$ cat src/rtl/map_pkg.sv
// map_pkg: maze geometry constants, tile-position type and the rule-generated wall map.
package map_pkg;

    localparam int TILE_SHIFT = 4;
    localparam int COLS       = 40;
    localparam int ROWS       = 30;
    localparam int SCREEN_W   = 640;
    localparam int SCREEN_H   = 480;

    typedef logic [5:0] col_t;
    typedef logic [4:0] row_t;

    typedef struct packed {
        logic in_range;
        row_t row;
        col_t col;
    } tile_pos_t;

    // Border ring plus 2x2 pillars on a 4-tile pitch, leaving 2-tile corridors.
    function automatic logic tile_is_wall(input int row, input int col);
        logic border;
        logic inner;
        logic pillar;
        border = (row == 0) || (row == ROWS - 1) || (col == 0) || (col == COLS - 1);
        inner  = (row >= 2) && (row <= ROWS - 3) && (col >= 2) && (col <= COLS - 3);
        pillar = ((row % 4) >= 2) && ((col % 4) >= 2);
        return border || (inner && pillar);
    endfunction

    function automatic logic [ROWS-1:0][COLS-1:0] build_wall_map();
        logic [ROWS-1:0][COLS-1:0] m;
        for (int r = 0; r < ROWS; r++)
            for (int c = 0; c < COLS; c++)
                m[r][c] = tile_is_wall(r, c);
        return m;
    endfunction

    localparam logic [ROWS-1:0][COLS-1:0] WALL_MAP = build_wall_map();

endpackage

$ cat src/rtl/map_tile_decode.sv
// map_tile_decode: combinational pixel -> {in_range, row, col}, shared with the renderer.
module map_tile_decode
    import map_pkg::*;
(
    input  logic [9:0] x_i,
    input  logic [8:0] y_i,
    output tile_pos_t  pos_o
);

    always_comb begin
        pos_o.in_range = (x_i < 10'(SCREEN_W)) && (y_i < 9'(SCREEN_H));
        pos_o.col      = x_i[9:TILE_SHIFT];
        pos_o.row      = y_i[8:TILE_SHIFT];
    end

endmodule

$ cat src/rtl/map_wall_lookup.sv
// map_wall_lookup: registered "is pixel (x,y) wall?" query; off-screen and reset read as wall.
module map_wall_lookup
    import map_pkg::*;
(
    input  logic       clk,
    input  logic       rst,
    input  logic [9:0] x,
    input  logic [8:0] y,
    output logic       isWall
);

    tile_pos_t pos;
    logic      is_wall_d;
    logic      is_wall_q;

    map_tile_decode u_decode (
        .x_i   (x),
        .y_i   (y),
        .pos_o (pos)
    );

    // in_range guarantees row/col index inside the map, so no X on wrapped inputs.
    always_comb is_wall_d = pos.in_range ? WALL_MAP[pos.row][pos.col] : 1'b1;

    always_ff @(posedge clk) begin
        if (rst) is_wall_q <= 1'b1;
        else     is_wall_q <= is_wall_d;
    end

    assign isWall = is_wall_q;

endmodule

$ cat config.mk
export PLATFORM = asap7
export DESIGN_NAME = map_wall_lookup
export DESIGN_NICKNAME = d
export VERILOG_FILES = /design/src/rtl/map_pkg.sv /design/src/rtl/map_tile_decode.sv /design/src/rtl/map_wall_lookup.sv
export SDC_FILE = /design/constraint.sdc
export NUM_CORES = 1
export LEC_CHECK = 0
export BUFFER_PORTS_ARGS = -buffer_cell BUFx4_ASAP7_75t_R
export CAP_MARGIN = 25
export CORE_AREA = 1 1 5.1 5.3
export CORNER = BC
export CTS_BUF_LIST = BUFx16f_ASAP7_75t_R
export CTS_CLUSTER_DIAMETER = 25
export DETAILED_ROUTE_END_ITERATION = 10
export DIE_AREA = 0 0 6.1 6.3
export SLEW_MARGIN = 5
export SYNTH_ARGS = -nofsm -noshare
export SYNTH_HDL_FRONTEND = slang
export SYNTH_HIERARCHICAL = 1
export SYNTH_MINIMUM_KEEP_SIZE = 0
export SYNTH_SLANG_ARGS = --single-unit
export TNS_END_PERCENT = 20
$ cat constraint.sdc
# times in ps, capacitances in fF
create_clock -name clk -period 150 [get_ports clk]
set_clock_uncertainty 20 [all_clocks]
set_input_delay 7.5 -clock clk [delete_from_list [all_inputs] [get_ports clk]]
set_output_delay 7.5 -clock clk [all_outputs]
set_load 2 [all_outputs]
After elaboration in Yosys (flattened, before gate mapping)
Memory sizes are Yosys's and may differ from the RTL's.
Cells that the tools add are included.
{"block": "word_totals", "ram_bits": 0, "n_memories": 1, "romBits": 1280, "output_inout_bits": 1, "latchBits": 0, "ff_bits": 1, "wordCells": 12}
{"block": "classes", "n_eq_ne": 0, "n_bitwise": 1, "div_mod_pow": 0, "n_lt_le_gt_ge": 4, "n_mux": 3, "mul": 0, "shifts": 0, "n_reduce_logical": 2, "addsub": 0}
{"name": "(no name shown)", "depth": 32, "width": 40, "read_ports": 1, "rd_ports_with_merged_regs": 0, "wr": 0, "line": "map_wall_lookup.sv:23", "rtl": "always_comb is_wall_d = pos.in_range ? WALL_MAP[pos.row][pos.col] : 1'b1;"}
{"operator": "40-bit 2-to-1 mux", "count": 1}
{"operator": "10-bit less-than comparator, second input constant", "count": 1}
{"operator": "9-bit less-than comparator, second input constant", "count": 1}
{"operator": "6-bit by 7-bit less-than comparator with 1-bit output, second input constant", "count": 1}
{"operator": "1-bit binary-select mux with 6-bit select", "count": 1}
{"operator": "5-bit by 6-bit less-than comparator with 1-bit output, second input constant", "count": 1}
{"operator": "2-bit OR reduction", "count": 1}
{"operator": "1-bit logical AND", "count": 1}
{"operator": "1-bit 2-to-1 mux", "count": 1}
{"operator": "1-bit inverter", "count": 1}

Logic depth before layout (Yosys ltp)
Gate-level depths: netlist (run 1).
{"block": "logic_depth", "ltp_word": 4, "mapped_depth": 5, "depth_no_buf": 4}

Cells and area by module
The synthesis (run 1) kept the hierarchy.
{"module": "map_wall_lookup", "n_inst": 1, "cells_each": 17, "area_each_um2": 1.881, "seq_area_each_um2": 0.292}
{"module": "map_tile_decode", "n_inst": 1, "cells_each": 14, "area_each_um2": 1.166, "seq_area_each_um2": 0.000}

Least setup slack after synthesis (run 1)
No wires, ideal clock.
{"block": "synth_timing", "kind": "input -> register", "startpoint": "in x[8]", "endpoint": "reg is_wall_q (netlist: isWall)", "required_ps": 114.8, "stages": 5, "arrival_time_ps": 92.4, "slack_ps": 22.4, "path_cell_list": "BUFx2 -> OR3x2 -> OR4x1 -> INVx1 -> OR5x1"}
{"block": "synth_between", "elab_chain_len": 4, "word_cells_on_any_way": 6, "classes_between": "1 x order compare; 2 x mux; 1 x bitwise; 2 x reduce/logical"}
{"element": "from (decl)", "line": "map_wall_lookup.sv:7", "rtl": "input logic [9:0] x,"}
{"element": "10-bit less-than comparator", "line": "map_tile_decode.sv:11", "rtl": "pos_o.in_range = (x_i < 10'(SCREEN_W)) && (y_i < 9'(SCREEN_H));"}
{"element": "1-bit logical AND", "line": "map_tile_decode.sv:11"}
{"element": "1-bit inverter (no source line)"}
{"element": "2-bit OR reduction (no source line)"}
{"element": "to (signal assigned)", "line": "map_wall_lookup.sv:27", "rtl": "else is_wall_q <= is_wall_d;"}
{"element": "to (decl)", "line": "map_wall_lookup.sv:14", "rtl": "logic is_wall_q;"}
Parallel ways exist; a longest one is shown, timed or not. The select of a mux whose other input is x is not followed.
A chain may end at the register's enable or synchronous reset.

Final worst setup path (run 1)
Ends and elaborated chain as after synthesis.

==> results.json, run 1 <==
{
  "place_area_um2": 4.45,
  "status": "finished clean",
  "power.total_w": 0.0000372,
  "path_class": "input port to flop",
  "dp.cells": 63,
  "max_stage_delay_ps": 27,
  "ant_nets": 0,
  "peakVddDrop_v": 0.00160,
  "fin_cells": 63,
  "grt_pass1_wl_um": 87,
  "rows": 15,
  "tns_ps": 0,
  "syn_inst": 31,
  "track_usage_pct": 1.69,
  "chipHeight_um": 6.30,
  "start_util_pct": 18.6,
  "synth_area_leaders": "BUFx2 (26%), OA21x2 (10%), DFFHQNx1 (9.6%), OR5x1 (7.7%), AND3x4 (6.7%)",
  "yosys.cell_count.top_type": "BUFx2",
  "crit_path_end_kind": "flop",
  "drtIter0Drc": 4,
  "grt_pass1_vias": 254,
  "vias_per_cell": 3.54,
  "rsz0062_at_grt": "false",
  "synth_top_area_share_pct": 26.3,
  "use_m4_pct": 1.03,
  "worst_ep_arrival_time_ps": 99,
  "area_growth_pct": 45.9,
  "path_cells": "BUFx4, OR3x2, OR4x1, INVx1, OR5x1",
  "ys_types": 15,
  "core_area_um2": 16.4,
  "clkPwrFrac_pct": 0,
  "path_clk_slew_ps": 0.2,
  "power.leakage_nw": 2.44,
  "place_congestion": 0.457,
  "period_share_pct": 89.1,
  "die-area_um2": 38.4,
  "vias": 223,
  "m2_usage_pct": 2.95,
  "max_freq_mhz": 7480,
  "yosysWarnings": 33,
  "wl_per_cell_um": 0.810,
  "hold_violations": 0,
  "final_core_util_pct": 27.1,
  "cap_violations": 0,
  "setup_viol": 0,
  "power.switching_w": 0.00000956,
  "synth_top_area_cell": "BUFx2",
  "post_synth.cell_area_avg_um2": 0.0983,
  "insertedDiodeCount": 0,
  "io_pins": 22,
  "cts_resized": 0,
  "synth.top_cells.by_count": "BUFx2 (11), INVx1 (4), OA21x2 (3), OR5x1 (2)",
  "start_kind": "input port",
  "slowest_stage": "OR4x1",
  "min_period_ps": 134,
  "synth_fp_nets": 52,
  "largest_reg_flops": 1,
  "async_flop_share_pct": 0,
  "grt_max_degree": 6,
  "drv_slew": 0,
  "port_buffers": 13,
  "power_frac_seq_pct": 30.9,
  "tightestPinTransition_ps": 16.8,
  "crit_family": "simple AND/OR/NAND/NOR gates",
  "syn_area_um2": 3.05,
  "crit_buf_inv": 2,
  "switching_share_pct": 25.7,
  "max_slew_margin_pct": 94.8,
  "nets": 56,
  "dp_hpwl_um": 52.1,
  "hp-class": "input port to flop",
  "drt-pass1-iter-count": 2,
  "cp_max_fo": 4,
  "internal_power_w": 0.0000277,
  "drc_errors": 0,
  "cts_hold_buf": 0,
  "synth_flop_cell": "DFFHQNx1",
  "globalRoute.busiestLayer": "M2",
  "postCtsSetupBuffers": 0,
  "combinationalPowerShare_pct": 69.1,
  "finish.instance_area_um2": 4.45,
  "drive_above_1_share_pct": 60.6,
  "dieWidth_um": 6.10,
  "p_per_area_nw_per_um2": 8370,
  "grt.overflow.total": 0,
  "m3_usage_pct": 2.93,
  "critPathRequiredTime_ps": 115,
  "wl_um": 51,
  "ys_seq_area_share_pct": 9.57,
  "ys_ff_latch": 1
}
==> layout make-up <==
cell class / count / area (µm²)
Timing Repair Buffer: 13 / 1.33
Sequential cell: 1 / 0.292
Multi-Input combinational cell: 15 / 1.78
Inverter: 4 / 0.175
Tap cell: 30 / 0.875
Fill cell: 91 / 12.0
==> power by group through the flow <==
stage / Clock, W / Combinational (W) / Sequential [W]
floorplan: 0 / 0.0000180 / 0.0000115
global placement: 0 / 0.0000259 / 0.0000115
detailed placement: 0 / 0.0000260 / 0.0000115
CTS: 0 / 0.0000260 / 0.0000115
global route: 0 / 0.0000269 / 0.0000115
finish: 0 / 0.0000257 / 0.0000115
==> worst paths after layout <==
check / from / endpoint / slack (ps) / depth (start not counted)
worst max-delay path: x[8] / isWall / 16 / 5
worst min-delay path: rst / isWall / 15 / 2
==> kinds of logic after synthesis <==
family | Yosys count | share of synthesized area (%)
AO/OA/AOI/OAI | 5 | 19.6
buffers and inverters | 15 | 32.1
AND/OR/NAND/NOR | 10 | 38.8
flip-flops | 1 | 9.57
==> metrics by stage <==
step           setup slack (ps)  hold WS (ps)
2_1_floorplan              22.4         -1.72
3_3_place_gp               16.2          14.8
3_5_place_dp               16.3          14.7
4_1_cts                    16.1          14.7
5_1_grt                    13.7          15.1
6_report                   16.3          14.7
==> cell usage in the layout (no fill, tap or decap), drive strengths merged <==
cell,instances
AND3,1
AND4,2
AOI21,1
AOI211,1
BUF,13
DFFHQN,1
INV,4
NAND2,1
NOR2,2
OA21,3
OR3,1
OR4,1
OR5,2
==> metal layers <==
metal	wire length [µm]	share of wire, %
M7	0	0
M6	0	0
M5	8	16
M4	7	14
M3	18	35
M2	15	29
Power figures use the tool's default switching activity.
==> inputs of run 2 (changes only) <==
- PLACE_DENSITY: default -> 0.4
- SYNTH_HIERARCHICAL: 1 -> default
- SYNTH_MINIMUM_KEEP_SIZE: 0 -> default
==> run 2 against run 1 <==
Effect of this change:
- sequential cell count unchanged
- final cell count decreased by 4.8%
- setup slack better by 0.90 ps
- via count shrank 7.6%
- sequential power is essentially flat
- total power fell by 9.2%
- first-iteration DRC count is 50% higher
- critical path depth did not move
- synthesized cell count is 45% lower
- critical endpoint unchanged
- largest power group unchanged
==> results.json, run 2 <==
{
  "drt-pass1-iter-count": 2,
  "path_clk_slew_ps": 0.2,
  "globalRoute.busiestLayer": "M2",
  "cts_hold_buf": 0,
  "drive_above_1_share_pct": 53.3,
  "mostFrequentLayoutCell": "BUFx4",
  "path_class": "input port to flop",
  "synth_top_area_cell": "DFFHQNx1",
  "grt_pass1_wl_um": 96,
  "start_util_pct": 9.86,
  "most-common-layout-cells": "BUFx4 (13), INVx1 (5), OA21x2 (2), OR4x1 (2)",
  "timing.hold.ws_ps": 14.9,
  "m3_usage_pct": 2.36,
  "tightestPinTransition_ps": 13.5,
  "grt.overflow.total": 0,
  "chipHeight_um": 6.30,
  "async_flop_share_pct": 0,
  "post_synth.cell_area_avg_um2": 0.0952,
  "rows": 15,
  "place_area_um2": 3.82,
  "cp_max_fo": 3,
  "postCtsSetupBuffers": 0,
  "cap_violations": 0,
  "ant_nets": 0,
  "synth_top_area_share_pct": 18.0,
  "synth_flop_cell": "DFFHQNx1",
  "grt_pass1_vias": 216,
  "max_freq_mhz": 7530,
  "rsz0062_at_grt": "false",
  "synth.top_cells.by_count": "INVx1 (5), OA21x2 (2), OR4x1 (2)",
  "m2_usage_pct": 5.50,
  "hp-class": "input port to flop",
  "p_per_area_nw_per_um2": 8850,
  "wl_per_cell_um": 0.900,
  "die-area_um2": 38.4,
  "crit_path_end_kind": "flop",
  "insertedDiodeCount": 0,
  "drc_errors": 0,
  "ys_seq_area_share_pct": 18.0,
  "use_m4_pct": 1.72,
  "dieWidth_um": 6.10,
  "place_congestion": 0.474,
  "syn_area_um2": 1.62,
  "track_usage_pct": 1.88,
  "vias_per_cell": 3.43,
  "vias": 206,
  "ys_ff_latch": 1,
  "cts_resized": 0,
  "power.leakage_nw": 2.02,
  "yosys.cell_count.top_type": "INVx1",
  "drv_slew": 0,
  "period_share_pct": 88.5,
  "port_buffers": 13,
  "fill_cells": 83,
  "hold_violations": 0,
  "yosysWarnings": 1,
  "worst_ep_arrival_time_ps": 102,
  "grt_max_degree": 4,
  "setup_viol": 0,
  "io_pins": 22,
  "area_growth_pct": 136,
  "tns_ps": 0,
  "min_period_ps": 133,
  "syn_inst": 17,
  "start_kind": "input port",
  "drtIter0Drc": 6,
  "max_slew_margin_pct": 95.8,
  "synth_fp_nets": 38,
  "peakVddDrop_v": 0.00193,
  "ys_types": 11,
  "status": "finished clean",
  "core_area_um2": 16.4,
  "wl_um": 54,
  "largest_reg_flops": 1,
  "regArea_um2": 0.292,
  "critPathRequiredTime_ps": 119,
  "finish.instance_area_um2": 3.82,
  "nets": 53,
  "synth_area_leaders": "DFFHQNx1 (18%), INVx1 (14%), OA21x2 (13%), OR4x1 (13%), AO22x1 (8.1%)",
  "multi_input_comb_area_um2": 1.11
}
[run 2: worst paths after layout]
check | start | to | slack [ps] | cells after the start
setup / recovery | x[9] | isWall | 17 | 5
hold / removal | rst | isWall | 15 | 2
[run 2: cell type report]
type | instances | area share [%]
repair buffers | 13 | 34.7
multi-input cells | 11 | 29.0
well taps | 30 | 22.9
flip-flops and latches | 1 | 7.63
inverters | 5 | 5.73
[run 2: metrics by stage]
step	utilization, %	instances	total power (W)	setup WS [ps]
after floorplan	-	17	0.0000190	38.7
after global placement	23.3	60	0.0000336	18.1
after detailed placement	23.3	60	0.0000339	17.1
after CTS	23.3	60	0.0000339	17.1
after global routing	23.3	60	0.0000349	14.4
final	23.3	60	0.0000338	17.2
[run 2: power breakdown]
group          internal (W)  total [W]  switching [W]  leakage, nW
combinational     0.0000155  0.0000223     0.00000679         1.88
sequential        0.0000113  0.0000115    0.000000195        0.135
clock                     0          0              0            0
[run 2: cell families after synthesis]
family          share of synthesized area (%)
buf+inv                                  13.5
compound gates                           26.1
flops                                    18.0
simple gates                             42.3
[run 2: critical path, cell delays in order]
cell,delay [ps]
BUFx4,17
AND3x1,12
AO21x1,15
AO22x1,18
OR5x1,32
[run 2: metal layers]
metal	routed length, µm	up-vias	part of all wire (%)
M1	-	87	-
M2	27	97	50
M3	13	22	24
M4	13	0	24
M5	0	0	0
M6	0	0	0
M7	0	-	0
==> inputs of run 3 (changes only) <==
- ABC_AREA: default -> 1
- PLACE_DENSITY: 0.4 -> 0.46
- clock period: 150 -> 170 ps (I/O delays scaled with it)
==> run 3 against run 2 <==
Effect of this change:
- hold slack got worse by 1.2 ps
- global-route usage fell by 0.25 points
- first-iteration DRC count fell by 100%
- largest power group unchanged
- total power rose by 5.4%
- synthesized area rose by 58%
- via count rose by 6.3%
- sequential share of layout area fell by 1.5 points
- sequential cell count did not move
- critical endpoint unchanged
- synthesized cell count rose by 53%
- critical path type unchanged
==> results.json, run 3 <==
{
  "status": "finished clean",
  "path_clk_slew_ps": 0.2,
  "wl_per_cell_um": 0.638,
  "crit_buf_inv": 1,
  "chipHeight_um": 6.30,
  "hp-class": "input port to flop",
  "synth_fp_nets": 47,
  "place_area_um2": 4.75,
  "syn_area_um2": 2.55,
  "synth_top_area_cell": "NOR2x1",
  "place_congestion": 0.458,
  "path_class": "input port to flop",
  "fill_cells": 95,
  "ys_types": 11,
  "p_per_area_nw_per_um2": 7490,
  "path_cells": "BUFx4, NOR2x1, AND2x2, OAI21x1, NAND3x1",
  "postCtsSetupBuffers": 0,
  "grt.overflow.total": 0,
  "yosys.cell_count.top_type": "NOR2x1",
  "area_growth_pct": 86.3,
  "core_area_um2": 16.4,
  "insertedDiodeCount": 0,
  "fin_cells": 69,
  "mostFrequentLayoutCell": "BUFx4",
  "io_pins": 22,
  "slowest_stage": "BUFx4",
  "synth_flop_cell": "DFFHQNx1",
  "crit_path_end_kind": "flop",
  "cp_max_fo": 2,
  "start_kind": "input port",
  "finish.instance_area_um2": 4.75,
  "ys_ff_latch": 1,
  "min_to": "isWall",
  "port_buffers": 13,
  "critPathRequiredTime_ps": 136,
  "setup_viol": 0,
  "rows": 15,
  "most-common-layout-cells": "BUFx4 (13), NOR2x1 (8), INVx1 (4)",
  "peakVddDrop_v": 0.00156,
  "tightestPinTransition_ps": 17.3,
  "drive_above_1_share_pct": 48.7,
  "wl_um": 44,
  "cts_hold_buf": 0,
  "drv_slew": 0,
  "crit_family": "simple AND/OR/NAND/NOR gates",
  "grt_pass1_vias": 273,
  "drc_errors": 0,
  "max_slew_margin_pct": 94.6,
  "synth_area_leaders": "NOR2x1 (27%), OAI21x1 (14%), NAND3x1 (13%), DFFHQNx1 (11%), INVx1 (6.9%)",
  "dp_hpwl_um": 48.5,
  "cts_resized": 0,
  "hold_depth": 3,
  "hold_path_startpoint": "x[5]",
  "die-area_um2": 38.4,
  "grt_max_degree": 4,
  "synth.top_cells.by_count": "NOR2x1 (8), INVx1 (4), INVx2 (3), OAI21x1 (3), NAND3x1 (2)",
  "worst_ep_arrival_time_ps": 71,
  "ys_seq_area_share_pct": 11.4,
  "vias": 219,
  "cap_violations": 0,
  "async_flop_share_pct": 0,
  "syn_inst": 26,
  "track_usage_pct": 1.63,
  "tns_ps": 0,
  "start_util_pct": 15.6,
  "power.leakage_nw": 2.51,
  "yosysWarnings": 1,
  "post_synth.cell_area_avg_um2": 0.0981,
  "hold_violations": 0,
  "dieWidth_um": 6.10,
  "drtIter0Drc": 0,
  "nets": 62,
  "synth_top_area_share_pct": 27.4,
  "largest_reg_flops": 1,
  "drt-pass1-iter-count": 1,
  "ant_nets": 0,
  "rsz0062_at_grt": "false",
  "max_stage_delay_ps": 16,
  "max_freq_mhz": 9580,
  "dp.cells": 69,
  "cp.depth": 5,
  "vias_per_cell": 3.17,
  "grt_pass1_wl_um": 84,
  "min_period_ps": 104,
  "period_share_pct": 61.4
}
run 3: changes by cell type in the layout (fill, tap and decap cells not counted), sizes merged, moves of 2 or more:
cell and delta:
NOR2 +9, NAND3 +2, OAI21 +3, OR4 -2, INV +2
run 3: worst max-delay path by stage:
| stage | start | end | slack, ps |
|---|---|---|---|
| 6_report | x[8] | isWall | 66 |
| 5_1_grt | x[8] | isWall | 64 |
| 4_1_cts | x[8] | isWall | 65 |
| 3_5_place_dp | x[8] | isWall | 65 |
| 3_3_place_gp | x[8] | isWall | 65 |
| 2_1_floorplan | x[8] | isWall | 85 |
run 3: cells by family after synthesis:
| logic type | after synthesis | share of synthesized area, % |
|---|---|---|
| simple gates | 13 | 52.6 |
| compound gates | 5 | 22.3 |
| buf+inv | 7 | 13.7 |
| flops | 1 | 11.4 |
run 3: per-stage QoR:
step	worst slack [ps]	power, W	hold slack [ps]	utilization (%)
5_1_grt	63.8	0.0000368	15.1	29.0
6_report	65.6	0.0000356	13.6	29.0
4_1_cts	65.0	0.0000359	14.0	29.0
2_1_floorplan	85.2	0.0000208	-6.91	-
3_3_place_gp	65.4	0.0000358	13.6	29.0
3_5_place_dp	65.0	0.0000359	14.3	29.0
run 3: layout make-up:
cell class,instances,area (µm²),area share [%]
Inverter,7,0.350,7.36
Multi-Input combinational cell,18,1.91,40.2
Sequential cell,1,0.292,6.13
Tap cell,30,0.875,18.4
Timing Repair Buffer,13,1.33,27.9
run 3: tightest hold or removal path: stages:
cell	delay, ps
BUFx4	17
OAI21x1	10
NAND3x1	6
run 3: layer usage:
| layer | up-vias | part of all wire [%] | GRT usage, % | routed length (µm) |
|---|---|---|---|---|
| M6 | 0 | 0 | 0 | 0 |
| M7 | - | 0 | 0 | 0 |
| M5 | 0 | 18 | 1.52 | 8 |
| M3 | 14 | 34 | 2.60 | 15 |
| M4 | 8 | 11 | 0.803 | 5 |
| M1 | 104 | - | - | - |
| M2 | 93 | 34 | 3.26 | 15 |
run 3: power by group:
part           total (W)  switching, W  internal [W]  leakage, nW
combinational  0.0000255     0.0000112     0.0000143         2.37
clock                  0             0             0            0
sequential     0.0000101   0.000000180    0.00000994        0.134
